[src/rtl/serial_nor_deser_if.sv]
`default_nettype none
// ============================================================================
//  Module      : serial_nor_deser_if
//  Description : Handshake bundle for serial_nor_deser. Carries the bit-serial
//                input channel (in_valid/in_ready/in_bit) and the word output
//                channel (out_valid/out_ready/out_word/out_nor).
//  Modports    : slave  - the deserializer side (drives in_ready and outputs)
//                master - the environment side (drives in_valid/in_bit/out_ready)
//  Revision    : 1.0  initial release
// ============================================================================
interface serial_nor_deser_if #(
  parameter int WAY = 3
);
  logic           in_valid;
  logic           in_ready;
  logic           in_bit;
  logic           out_valid;
  logic           out_ready;
  logic [WAY-1:0] out_word;
  logic           out_nor;

  modport slave (
    input  in_valid, in_bit, out_ready,
    output in_ready, out_valid, out_word, out_nor
  );

  modport master (
    output in_valid, in_bit, out_ready,
    input  in_ready, out_valid, out_word, out_nor
  );
endinterface
`default_nettype wire

[src/rtl/serial_nor_deser.sv]
`default_nettype none
// ============================================================================
//  Module      : serial_nor / serial_nor_deser
//  Description : serial_nor   - WAY-input NOR, either a plain reduction
//                               (BEHAVIORAL!=0) or a balanced OR tree.
//                serial_nor_deser - assembles WAY-bit words from a valid/ready
//                               bit stream, holds each finished word under
//                               out_valid/out_ready, and flags all-zero words
//                               through an internal serial_nor.
//  Ports       : clk   - rising-edge clock
//                rst_n - asynchronous active-low reset
//                clear - synchronous abort of partial and held word
//                bus   - serial_nor_deser_if.slave (stream in, word out)
//  Revision    : 1.0  initial release
// ============================================================================

module serial_nor #(
  parameter int WAY        = 3,
  parameter int BEHAVIORAL = 0
) (
  input  logic [WAY-1:0] in_bits,
  output logic           nor_out
);
  generate
    if (BEHAVIORAL != 0) begin : g_behav
      assign nor_out = ~|in_bits;
    end else begin : g_tree
      // Leaves are padded with zeros up to a power of two so each level is a
      // clean pairwise OR of the level below it.
      localparam int LEVELS = (WAY > 1) ? $clog2(WAY) : 0;

      for (genvar l = 0; l <= LEVELS; l++) begin : g_lvl
        logic [(1<<l)-1:0] node;
        if (l == LEVELS) begin : g_leaf
          for (genvar i = 0; i < (1 << l); i++) begin : g_pad
            if (i < WAY) begin : g_in
              assign node[i] = in_bits[i];
            end else begin : g_zero
              assign node[i] = 1'b0;
            end
          end
        end else begin : g_or
          for (genvar i = 0; i < (1 << l); i++) begin : g_node
            assign node[i] = g_lvl[l+1].node[2*i] | g_lvl[l+1].node[2*i+1];
          end
        end
      end

      assign nor_out = ~g_lvl[0].node[0];
    end
  endgenerate
endmodule

module serial_nor_deser #(
  parameter int WAY        = 3,
  parameter int BEHAVIORAL = 0
) (
  input  logic               clk,
  input  logic               rst_n,
  input  logic               clear,
  serial_nor_deser_if.slave  bus
);
  localparam int CW = $clog2(WAY + 1);

  typedef enum logic [0:0] {
    FILL = 1'b0,
    HOLD = 1'b1
  } state_t;

  state_t         state, state_nxt;
  logic [CW-1:0]  cnt, cnt_nxt;
  logic [WAY-1:0] sreg, sreg_nxt;
  logic [WAY-1:0] shifted;
  logic           in_ready;
  logic           out_valid;
  logic           accept;
  logic           consume;

  // Shift the incoming bit in at the LSB so the first bit of a word ends up
  // at the MSB once WAY bits have been taken.
  generate
    if (WAY == 1) begin : g_shift_one
      assign shifted = bus.in_bit;
    end else begin : g_shift_multi
      assign shifted = {sreg[WAY-2:0], bus.in_bit};
    end
  endgenerate

  // in_ready depends combinationally on out_ready only, so a held word and
  // the first bit of the next word can change hands in the same cycle.
  assign in_ready  = (state == FILL) | ((state == HOLD) & bus.out_ready);
  assign out_valid = (state == HOLD);
  assign accept    = bus.in_valid & in_ready;
  assign consume   = out_valid & bus.out_ready;

  always_ff @(posedge clk or negedge rst_n) begin
    if (!rst_n) begin
      state <= FILL;
      cnt   <= '0;
      sreg  <= '0;
    end else begin
      state <= state_nxt;
      cnt   <= cnt_nxt;
      sreg  <= sreg_nxt;
    end
  end

  always_comb begin
    state_nxt = state;
    cnt_nxt   = cnt;
    sreg_nxt  = sreg;
    if (clear) begin
      // Abort wins over any handshake seen in this cycle.
      state_nxt = FILL;
      cnt_nxt   = '0;
      sreg_nxt  = '0;
    end else begin
      case (state)
        FILL: begin
          if (accept) begin
            sreg_nxt = shifted;
            if (cnt == CW'(WAY - 1)) begin
              state_nxt = HOLD;
              cnt_nxt   = '0;
            end else begin
              cnt_nxt = cnt + CW'(1);
            end
          end
        end
        HOLD: begin
          if (consume) begin
            if (accept) begin
              sreg_nxt = shifted;
              if (WAY == 1) begin
                // A single bit is already a whole word: stay presenting.
                state_nxt = HOLD;
                cnt_nxt   = '0;
              end else begin
                state_nxt = FILL;
                cnt_nxt   = CW'(1);
              end
            end else begin
              // Word leaves; sreg keeps its stale value until new bits arrive.
              state_nxt = FILL;
              cnt_nxt   = '0;
            end
          end
        end
        default: begin
          state_nxt = FILL;
          cnt_nxt   = '0;
          sreg_nxt  = '0;
        end
      endcase
    end
  end

  serial_nor #(
    .WAY        (WAY),
    .BEHAVIORAL (BEHAVIORAL)
  ) u_nor (
    .in_bits (sreg),
    .nor_out (bus.out_nor)
  );

  assign bus.in_ready  = in_ready;
  assign bus.out_valid = out_valid;
  assign bus.out_word  = sreg;
endmodule
`default_nettype wire
[src/flat_wrapper.sv]
// flat-port wrapper written by rule: the top's interface ports become plain ports
module serial_nor_deser_flat 
#(
  parameter int WAY        = 3,
  parameter int BEHAVIORAL = 0
)
  (clk, rst_n, clear, bus_in_valid, bus_in_bit, bus_out_ready, bus_in_ready, bus_out_valid, bus_out_word, bus_out_nor);
  serial_nor_deser_if #(.WAY(WAY)) bus_i ();
  input  logic clk;
  input  logic rst_n;
  input  logic clear;
  input wire logic [$bits(bus_i.in_valid)-1:0] bus_in_valid;
  input wire logic [$bits(bus_i.in_bit)-1:0] bus_in_bit;
  input wire logic [$bits(bus_i.out_ready)-1:0] bus_out_ready;
  output wire logic [$bits(bus_i.in_ready)-1:0] bus_in_ready;
  output wire logic [$bits(bus_i.out_valid)-1:0] bus_out_valid;
  output wire logic [$bits(bus_i.out_word)-1:0] bus_out_word;
  output wire logic [$bits(bus_i.out_nor)-1:0] bus_out_nor;
  assign bus_i.in_valid = bus_in_valid;
  assign bus_i.in_bit = bus_in_bit;
  assign bus_i.out_ready = bus_out_ready;
  assign bus_in_ready = bus_i.in_ready;
  assign bus_out_valid = bus_i.out_valid;
  assign bus_out_word = bus_i.out_word;
  assign bus_out_nor = bus_i.out_nor;
  serial_nor_deser #(.WAY(WAY), .BEHAVIORAL(BEHAVIORAL)) u_core (.clk(clk), .rst_n(rst_n), .clear(clear), .bus(bus_i));
endmodule
[config.mk]
export PLATFORM = asap7
export DESIGN_NAME = serial_nor_deser_flat
export DESIGN_NICKNAME = d
export VERILOG_FILES = /design/src/rtl/serial_nor_deser_if.sv /design/src/rtl/serial_nor_deser.sv /design/src/flat_wrapper.sv
export SDC_FILE = /design/constraint.sdc
export NUM_CORES = 1
export LEC_CHECK = 0
export BUFFER_PORTS_ARGS = -buffer_cell BUFx2_ASAP7_75t_R
export CAP_MARGIN = 5
export CORE_AREA = 1 1 5.1 5.3
export CORNER = BC
export DETAILED_ROUTE_END_ITERATION = 8
export DIE_AREA = 0 0 6.1 6.3
export GPL_ROUTABILITY_DRIVEN = 1
export PLACE_DENSITY = 0.59
export SYNTH_ARGS = -nofsm -noshare
export SYNTH_HDL_FRONTEND = slang
export SYNTH_SLANG_ARGS = --single-unit
export TNS_END_PERCENT = 20
[constraint.sdc]
# times in ps, capacitances in fF
create_clock -name clk -period 249 [get_ports clk]
set_input_delay 49.8 -clock clk [delete_from_list [all_inputs] [get_ports clk]]
set_output_delay 49.8 -clock clk [all_outputs]
set_load 5 [all_outputs]
==> impl_metrics.csv, run 1 <==
group,metric,value,unit
global_route,grt_pass1_vias,369,
floorplan,pin_count,12,
floorplan,rows,15,
status,outcome,"complete, no violations",
floorplan,die-height,6.30,um
worst_setup_path,crit_path_end_kind,"output port",
global_route,grt_util_all_layers,3.37,%
cells_and_area,drive_above_1_share,40.7,%
synthesis,netlist.area_leader.share,46.6,%
worst_setup_path,cp-start-kind,"register",
power,comb_power_share,27.4,%
global_route,grt_pass1_wl,155,um
clock_tree,numCtsBuffers,3,
clock_tree,clkTransAtPathRegs,9,ps
power,p_switching,0.0278,mW
synthesis,ys_seq_area_share,46.6,%
timing,period_minus_slack,178,ps
timing,slew_headroom,86.1,%
clock_tree,cts.sinks,6,
global_route,grt_max_degree,7,
worst_setup_path,crit_required,199,ps
clock_tree,cts_setup_buffers,0,
clock_tree,htreeDepth,1,
synthesis,ys_types,16,
worst_setup_path,path_class,"reg2out",
clock_tree,tritoncts,"built",
synthesis,synth_warnings,1,
cells_and_area,nFillCells,101,
floorplan,die_w,6.10,um
timing,clock_skew,0.984,ps
global_route,overflow,0,
timing,finalCritPeriodShare,71.6,%
cells_and_area,antennaDiodeCount,0,
clock_tree,cts_root_buf,"BUFx2",
power,p_int,0.0528,mW
synthesis,synth_area_leaders,"DFFASRHQNx1, OA211x2, OAI21x1, AND3x1, INVx1",
synthesis,yosys.area.top_type,"DFFASRHQNx1",
placement,place_hpwl,77.7,um
detailed_routing,wl,92,um
power,max-vdd-ir-drop,1.50,mV
worst_setup_path,crit_arrival,129,ps
detailed_routing,viasPerCell,4.20,
timing,setup_ws,70.7,ps
detailed_routing,wl_m3,40,um
power,power,0.0805,mW
timing,finalSetupViolCount,0,
power,p_leak,3.07,nW
floorplan,core_area,16.4,um^2
placement,finalWeightedCongestion,0.490,
timing,rsz0062_at_grt,"false",
detailed_routing,via_count,353,
floorplan,start_util,29.8,%
timing,drv_slew,0,
timing,hold_viol_final,0,
placement,io_buffer_count,11,
synthesis,synthCells,36,
detailed_routing,wl_m4,11,um
detailed_routing,drtAntennaViolNets,0,
power,p_seq_share,37.4,%
detailed_routing,wl_per_cell,1.10,um
power,switching_share,34.5,%
timing,worstMarginPinSlew,44.3,ps
floorplan,die_area,38.4,um^2
detailed_routing,drc,0,
clock_tree,clk_path_buf_depth,2,
placement,dpl_worst_slack,90.7,ps
detailed_routing,m2_length,37,um
cells_and_area,layout.nets,62,
clock_tree,clk_latency,26,ps
clock_tree,cts-resized-gates,0,
job,maxCapViolations,0,
detailed_routing,drtIter0Drc,1,
synthesis,ys_seq_elements,6,
cells_and_area,syn2layout_area_growth,41.8,%
clock_tree,cts_hold_buf,0,
detailed_routing,dr.pass1.iters,2,
worst_hold_path,hp-class,"in2async",
timing,finalSetupTns,0,ps
power,p_per_area,11600,nW/um^2
worst_setup_path,cp_max_fo,5,
synthesis,syn_area_per_cell,0.136,um^2
synthesis,netlist_area,4.88,um^2
power,power_frac_clock,35.1,%
timing,max_clock_freq,5610,MHz
-- worst max-delay path, stage by stage, from the launching register on --
cell and delay, ps:
DFFASRHQNx1 57, OR2x2 24, BUFx2 20
-- final timing paths --
check	startpoint	to	slack (ps)	depth (start not counted)
worst min register to register	u_core.bus.out_word[1]	u_core.bus.out_word[1]	63	2
worst max register to register	u_core.bus.out_valid	u_core.bus.out_word[1]	119	2
worst min-delay path	rst_n	u_core.cnt[1]	20	1
max in group asynchronous	rst_n	u_core.cnt[0]	219	1
min in group clk	clear	u_core.bus.out_valid	29	2
worst max-delay path	u_core.bus.out_valid	bus_in_ready	71	2
-- placed cells by master (no fill, tap or decap) --
cell and count:
DFFASRHQNx1 6, OR3x1 1, AND2x4 1, OAI21x1 3, AOI21x1 1, BUFx2 14
OR4x1 1, AND3x1 3, OA211x2 5, NOR2x1 1, NAND2x1 3, INVx2 1
INVx1 6, AO21x1 1, OR2x2 1, TIEHIx1 6
-- synthesized netlist by cell type, drive strengths merged --
| cell | n |
|---|---|
| AND2 | 1 |
| AND3 | 3 |
| AO21 | 1 |
| AOI21 | 1 |
| BUF | 1 |
| DFFASRHQN | 6 |
| INV | 7 |
| NAND2 | 3 |
| NOR2 | 1 |
| OA211 | 5 |
| OAI21 | 3 |
| OR2 | 1 |
| OR3 | 1 |
| OR4 | 1 |
| TIEHI | 1 |
-- logic make-up (layout without fill, tap and decap cells) --
kind of cell    after synthesis  after routing  synth area share (%)
buf+inv                       8             21                  8.06
compound gates               10             10                  23.3
flops                         6              6                  46.6
other cells                   1              6                 0.896
simple gates                 11             11                  21.2
-- area by class of cell --
type / count / area [um^2] / share of cell area (%)
flip-flops and latches: 6 / 2.27 / 32.8
multi-input cells: 21 / 2.17 / 31.4
well taps: 30 / 0.875 / 12.6
repair buffers: 11 / 0.802 / 11.6
inverters: 7 / 0.321 / 4.63
tie cells: 6 / 0.262 / 3.79
clock buffers: 3 / 0.219 / 3.16
-- state kept, by name, summed over array words and instances, names as in the netlist --
name,cells
u_core.cnt,2
u_core.bus.out_valid,1
u_core.bus.out_word,3
-- layer usage --
layer	track usage, %	vias up	part of all wire (%)
M3	5.37	16	43
M1	-	150	-
M7	0	-	0
M4	3.10	5	12
M6	0	0	0
M5	1.52	0	2.2
M2	7.02	182	40
-- stage by stage --
stage          hold WS (ps)  util (%)  instance area, um^2  instances
2_1_floorplan          32.9         -                 5.10         41
3_3_place_gp           54.4      40.9                 6.71         81
3_5_place_dp           54.3      40.9                 6.71         81
4_1_cts                19.2      42.2                 6.93         84
5_1_grt                18.6      42.2                 6.93         84
6_report               19.5      42.2                 6.93         84
-- power groups by stage --
stage                     clock network (mW)  logic (mW)  registers, mW
after floorplan                            0      0.0153         0.0302
after global placement                     0      0.0222         0.0306
after detailed placement                   0      0.0223         0.0306
after CTS                             0.0287      0.0223         0.0302
after global routing                  0.0302      0.0232         0.0304
final                                 0.0283      0.0221         0.0301
Power figures use the tool's default switching activity.
==> run 2, diff against run 1 <==
clock period = 190 ps   (was 249 ps; I/O delays follow)
==> run 2 against run 1 <==
Effect of this change:
- global-route usage is essentially flat
- worst setup slack worse by 48 ps
- largest cell class unchanged
- first-iteration DRC count is the same
- clock skew up 0.10 ps
- cell count stayed put
- via count is 7.1% higher
- wire length up 1.1%
- largest power group unchanged
==> impl_metrics.csv, run 2 (synthesized netlist as in run 1, its figures left out) <==
group,metric,value,unit
cells_and_area,syn2layout_area_growth,41.8,%
clock_tree,tritoncts,"built",
cells_and_area,antennaDiodeCount,0,
power,p_int,0.0692,mW
clock_tree,numCtsBuffers,3,
placement,io_buffer_count,11,
timing,slew_headroom,86.2,%
worst_setup_path,crit_path_end_kind,"output port",
global_route,grt_max_degree,7,
floorplan,core_area,16.4,um^2
clock_tree,cts_setup_buffers,0,
global_route,overflow,0,
clock_tree,clk_latency,27,ps
timing,finalSetupTns,0,ps
floorplan,pin_count,12,
detailed_routing,via_count,378,
detailed_routing,wl_per_cell,1.11,um
placement,finalWeightedCongestion,0.476,
worst_setup_path,slowest_delay,57,ps
cells_and_area,final_common_cell,"BUFx2",
job,maxCapViolations,0,
worst_setup_path,path_class,"reg2out",
timing,clock_skew,1.09,ps
global_route,grt_pass1_wl,151,um
detailed_routing,drtAntennaViolNets,0,
power,p_seq_share,36.8,%
worst_hold_path,hp-class,"in2async",
clock_tree,cts.sinks,6,
clock_tree,clkTransAtPathRegs,10,ps
status,outcome,"complete, no violations",
timing,finalCritPeriodShare,88.1,%
worst_setup_path,crit_arrival,129,ps
worst_setup_path,crit_required,152,ps
cells_and_area,layout.nets,62,
clock_tree,clk_path_buf_depth,2,
floorplan,rows,15,
clock_tree,htreeDepth,1,
power,comb_power_share,27.1,%
timing,hold_viol_final,0,
clock_tree,cts_hold_buf,0,
detailed_routing,viasPerCell,4.50,
detailed_routing,drc,0,
timing,rsz0062_at_grt,"false",
power,p_leak,3.07,nW
timing,worstMarginPinSlew,44.1,ps
worst_setup_path,cp-start-kind,"register",
timing,timing.hold.ws,6.28,ps
cells_and_area,final_cell_mix,"BUFx2, INVx1, DFFASRHQNx1, TIEHIx1, OA211x2",
timing,finalSetupViolCount,0,
placement,postPlaceCellArea,6.71,um^2
timing,drv_slew,0,
detailed_routing,dr.pass1.iters,3,
cells_and_area,design_area,6.93,um^2
global_route,grt_pass1_vias,346,
floorplan,start_util,29.8,%
floorplan,die_w,6.10,um
detailed_routing,wl,93,um
power,power_frac_clock,36.2,%
global_route,grt_util_all_layers,3.41,%
worst_setup_path,crit_path_cell_trace,"OR2x2, BUFx2",
worst_setup_path,cp_max_fo,5,
clock_tree,cts-resized-gates,0,
cells_and_area,largest_register_ff_count,3,
placement,place_hpwl,75.8,um
power,p_switching,0.0381,mW
timing,max_clock_freq,5970,MHz
power,switching_share,35.5,%
cells_and_area,nFillCells,97,
worst_setup_path,slowest_stage,"DFFASRHQNx1",
cells_and_area,drive_above_1_share,40.7,%
power,p_per_area,15500,nW/um^2
floorplan,die-height,6.30,um
power,max-vdd-ir-drop,2.10,mV
detailed_routing,drtIter0Drc,1,
timing,period_minus_slack,167,ps
floorplan,die_area,38.4,um^2
clock_tree,cts_root_buf,"BUFx2",
-- run 2: cell counts in the layout (fill, tap and decap cells not counted) --
Identical to the previous run, type by type.
-- run 2: path summary, 6_finish.rpt --
path | startpoint | end | slack [ps] | cells after the start
setup / recovery | u_core.bus.out_valid | bus_in_ready | 23 | 2
hold / removal | rst_n | u_core.bus.out_word[2] | 6 | 1
setup reg to reg | u_core.bus.out_valid | u_core.bus.out_word[0] | 61 | 2
hold reg to reg | u_core.cnt[1] | u_core.bus.out_valid | 62 | 2
max in group asynchronous | rst_n | u_core.cnt[1] | 173 | 1
min in group clk | clear | u_core.bus.out_valid | 16 | 2
-- run 2: final cells by class --
| type | count | area, um^2 | area share, % |
|---|---|---|---|
| inverters | 7 | 0.321 | 4.63 |
| well taps | 30 | 0.875 | 12.6 |
| tie cells | 6 | 0.262 | 3.79 |
| clock buffers | 3 | 0.219 | 3.16 |
| multi-input cells | 21 | 2.17 | 31.4 |
| flip-flops and latches | 6 | 2.27 | 32.8 |
| repair buffers | 11 | 0.802 | 11.6 |
-- run 2: per-layer routing --
metal	up-vias	wire length, um	global-route usage, %
M7	-	0	0
M6	0	0	0
M5	0	5	2.50
M4	8	13	2.29
M3	25	37	4.80
M2	195	37	7.77
M1	150	-	-
-- run 2: worst max-delay path: cells and delay by family (launching register included) --
kind	cells	cell delay, ps
and+or+nand+nor	1	25
buffers and inverters	1	20
DFF	1	57
-- run 2: metrics by stage --
stage | utilization, % | worst slack [ps] | cells | power, mW
after CTS | 42.2 | 22.7 | 84 | 0.108
after global routing | 42.2 | 20.2 | 84 | 0.111
final | 42.2 | 22.5 | 84 | 0.107
after detailed placement | 40.9 | 52.8 | 81 | 0.0692
after global placement | 40.9 | 53.2 | 81 | 0.0691
after floorplan | - | 57.1 | 41 | 0.0595
-- run 2: power by group through the flow --
stage / clock (mW) / sequential (mW) / combinational, mW
finish: 0.0388 / 0.0394 / 0.0290
CTS: 0.0391 / 0.0395 / 0.0292
global placement: 0 / 0.0400 / 0.0291
global route: 0.0412 / 0.0398 / 0.0304
floorplan: 0 / 0.0395 / 0.0200
detailed placement: 0 / 0.0400 / 0.0292
==> run 3, diff against run 2 <==
clock period = 200 ps   (was 190 ps; I/O delays follow)
==> run 3 against run 2 <==
Effect of this change:
- total power is 6.6% lower
- worst setup slack improved by 9.0 ps
- hold slack better by 3.1 ps
- final area unchanged
- sequential cell count stayed put
- critical path depth unchanged
- global-route usage barely moved
- sequential power shrank 5%
- first-iteration DRC count rose to 4.0 times the previous value
- non-clock buffer count stayed put
- largest cell class unchanged
==> impl_metrics.csv, run 3 (synthesized netlist as in run 1, its figures left out) <==
group,metric,value,unit
floorplan,core_area,16.4,um^2
cells_and_area,antennaDiodeCount,0,
global_route,grt_busiest_layer,"M2",
worst_setup_path,cp-start-kind,"register",
timing,max_clock_freq,5940,MHz
timing,worstMarginPinSlew,44.3,ps
timing,rsz0062_at_grt,"false",
global_route,m2_usage,6.95,%
global_route,grt_pass1_wl,153,um
timing,hold_viol_final,0,
detailed_routing,via_count,375,
placement,place_hpwl,73.9,um
power,p_per_area,14500,nW/um^2
floorplan,start_util,29.8,%
clock_tree,clkTransAtPathRegs,9,ps
clock_tree,cts_setup_buffers,0,
timing,finalSetupViolCount,0,
detailed_routing,drtAntennaViolNets,0,
cells_and_area,syn2layout_area_growth,41.8,%
timing,slew_headroom,86.1,%
detailed_routing,drc,0,
clock_tree,numCtsBuffers,3,
cells_and_area,nFillCells,105,
cells_and_area,drive_above_1_share,40.7,%
floorplan,die_area,38.4,um^2
global_route,grt_max_degree,7,
cells_and_area,final_common_cell,"BUFx2",
status,outcome,"complete, no violations",
global_route,grt_pass1_vias,347,
power,max-vdd-ir-drop,2.16,mV
worst_setup_path,crit_required,160,ps
detailed_routing,viasPerCell,4.46,
clock_tree,cts_root_buf,"BUFx2",
clock_tree,cts.sinks,6,
job,maxCapViolations,0,
worst_setup_path,cp_max_fo,5,
timing,period_minus_slack,168,ps
cells_and_area,fin_util,42.2,%
cells_and_area,largest_register_ff_count,3,
timing,finalSetupTns,0,ps
detailed_routing,wl,89,um
timing,clock_skew,1.03,ps
clock_tree,tritoncts,"built",
timing,finalCritPeriodShare,84.2,%
clock_tree,cts_hold_buf,0,
worst_setup_path,crit_path_cell_trace,"OR2x2, BUFx2",
global_route,grt_util_all_layers,3.37,%
clock_tree,cts-resized-gates,0,
timing,drv_slew,0,
worst_setup_path,crit_arrival,128,ps
floorplan,die_w,6.10,um
worst_setup_path,crit_family,"flip-flops",
worst_setup_path,slowest_stage,"DFFASRHQNx1",
global_route,globalRoutem3Util,5.13,%
worst_hold_path,hp-class,"in2async",
global_route,overflow,0,
clock_tree,clk_latency,26,ps
placement,finalWeightedCongestion,0.483,
floorplan,pin_count,12,
worst_setup_path,cp.buffers_inverters,1,
worst_setup_path,slowest_delay,57,ps
floorplan,rows,15,
clock_tree,clk_path_buf_depth,2,
floorplan,die-height,6.30,um
worst_setup_path,crit_path_end_kind,"output port",
power,power,0.100,mW
power,p_leak,3.07,nW
cells_and_area,layout.nets,62,
detailed_routing,dr.pass1.iters,2,
clock_tree,htreeDepth,1,
cells_and_area,final_cell_mix,"BUFx2, INVx1, DFFASRHQNx1, TIEHIx1, OA211x2",
detailed_routing,wl_per_cell,1.06,um
global_route,grt_util_m4,3.78,%
worst_setup_path,path_class,"reg2out",
placement,io_buffer_count,11,
detailed_routing,drtIter0Drc,4,
[run 3: final timing paths]
path	to	depth (start not counted)	slack (ps)	from
worst max register to register	u_core.bus.out_word[1]	2	71	u_core.bus.out_valid
worst max-delay path	bus_in_ready	2	32	u_core.bus.out_valid
max in group asynchronous	u_core.bus.out_valid	1	180	rst_n
worst min-delay path	u_core.bus.out_word[1]	1	9	rst_n
worst min register to register	u_core.bus.out_word[1]	2	62	u_core.bus.out_word[0]
min in group clk	u_core.bus.out_valid	2	19	clear
[run 3: report_power, final]
| group | internal [mW] | leakage, nW | total (mW) | switching [mW] |
|---|---|---|---|---|
| clock network | 0.0199 | 0.130 | 0.0351 | 0.0153 |
| registers | 0.0337 | 0.636 | 0.0375 | 0.00384 |
| logic | 0.0122 | 2.30 | 0.0275 | 0.0154 |
[run 3: per-stage QoR]
step | cell area (um^2) | instances | setup slack [ps] | hold WS (ps)
3_3_place_gp | 6.71 | 81 | 59.9 | 43.9
4_1_cts | 6.93 | 84 | 30.8 | 8.95
2_1_floorplan | 5.10 | 41 | 65.1 | 23.1
3_5_place_dp | 6.71 | 81 | 59.9 | 44.3
6_report | 6.93 | 84 | 31.6 | 9.42
5_1_grt | 6.93 | 84 | 27.8 | 7.56
[run 3: layout make-up]
cell class                      instances  area [um^2]  share of cell area [%]
Clock buffer                            3        0.219                    3.16
Inverter                                7        0.321                    4.63
Multi-Input combinational cell         21         2.17                    31.4
Sequential cell                         6         2.27                    32.8
Tap cell                               30        0.875                    12.6
Tie cell                                6        0.262                    3.79
Timing Repair Buffer                   11        0.802                    11.6
[run 3: metal layers]
| metal | part of all wire (%) | wire [um] |
|---|---|---|
| M2 | 40 | 36 |
| M3 | 42 | 37 |
| M4 | 15 | 13 |
| M5 | 1.1 | 1 |
| M6 | 0 | 0 |
| M7 | 0 | 0 |
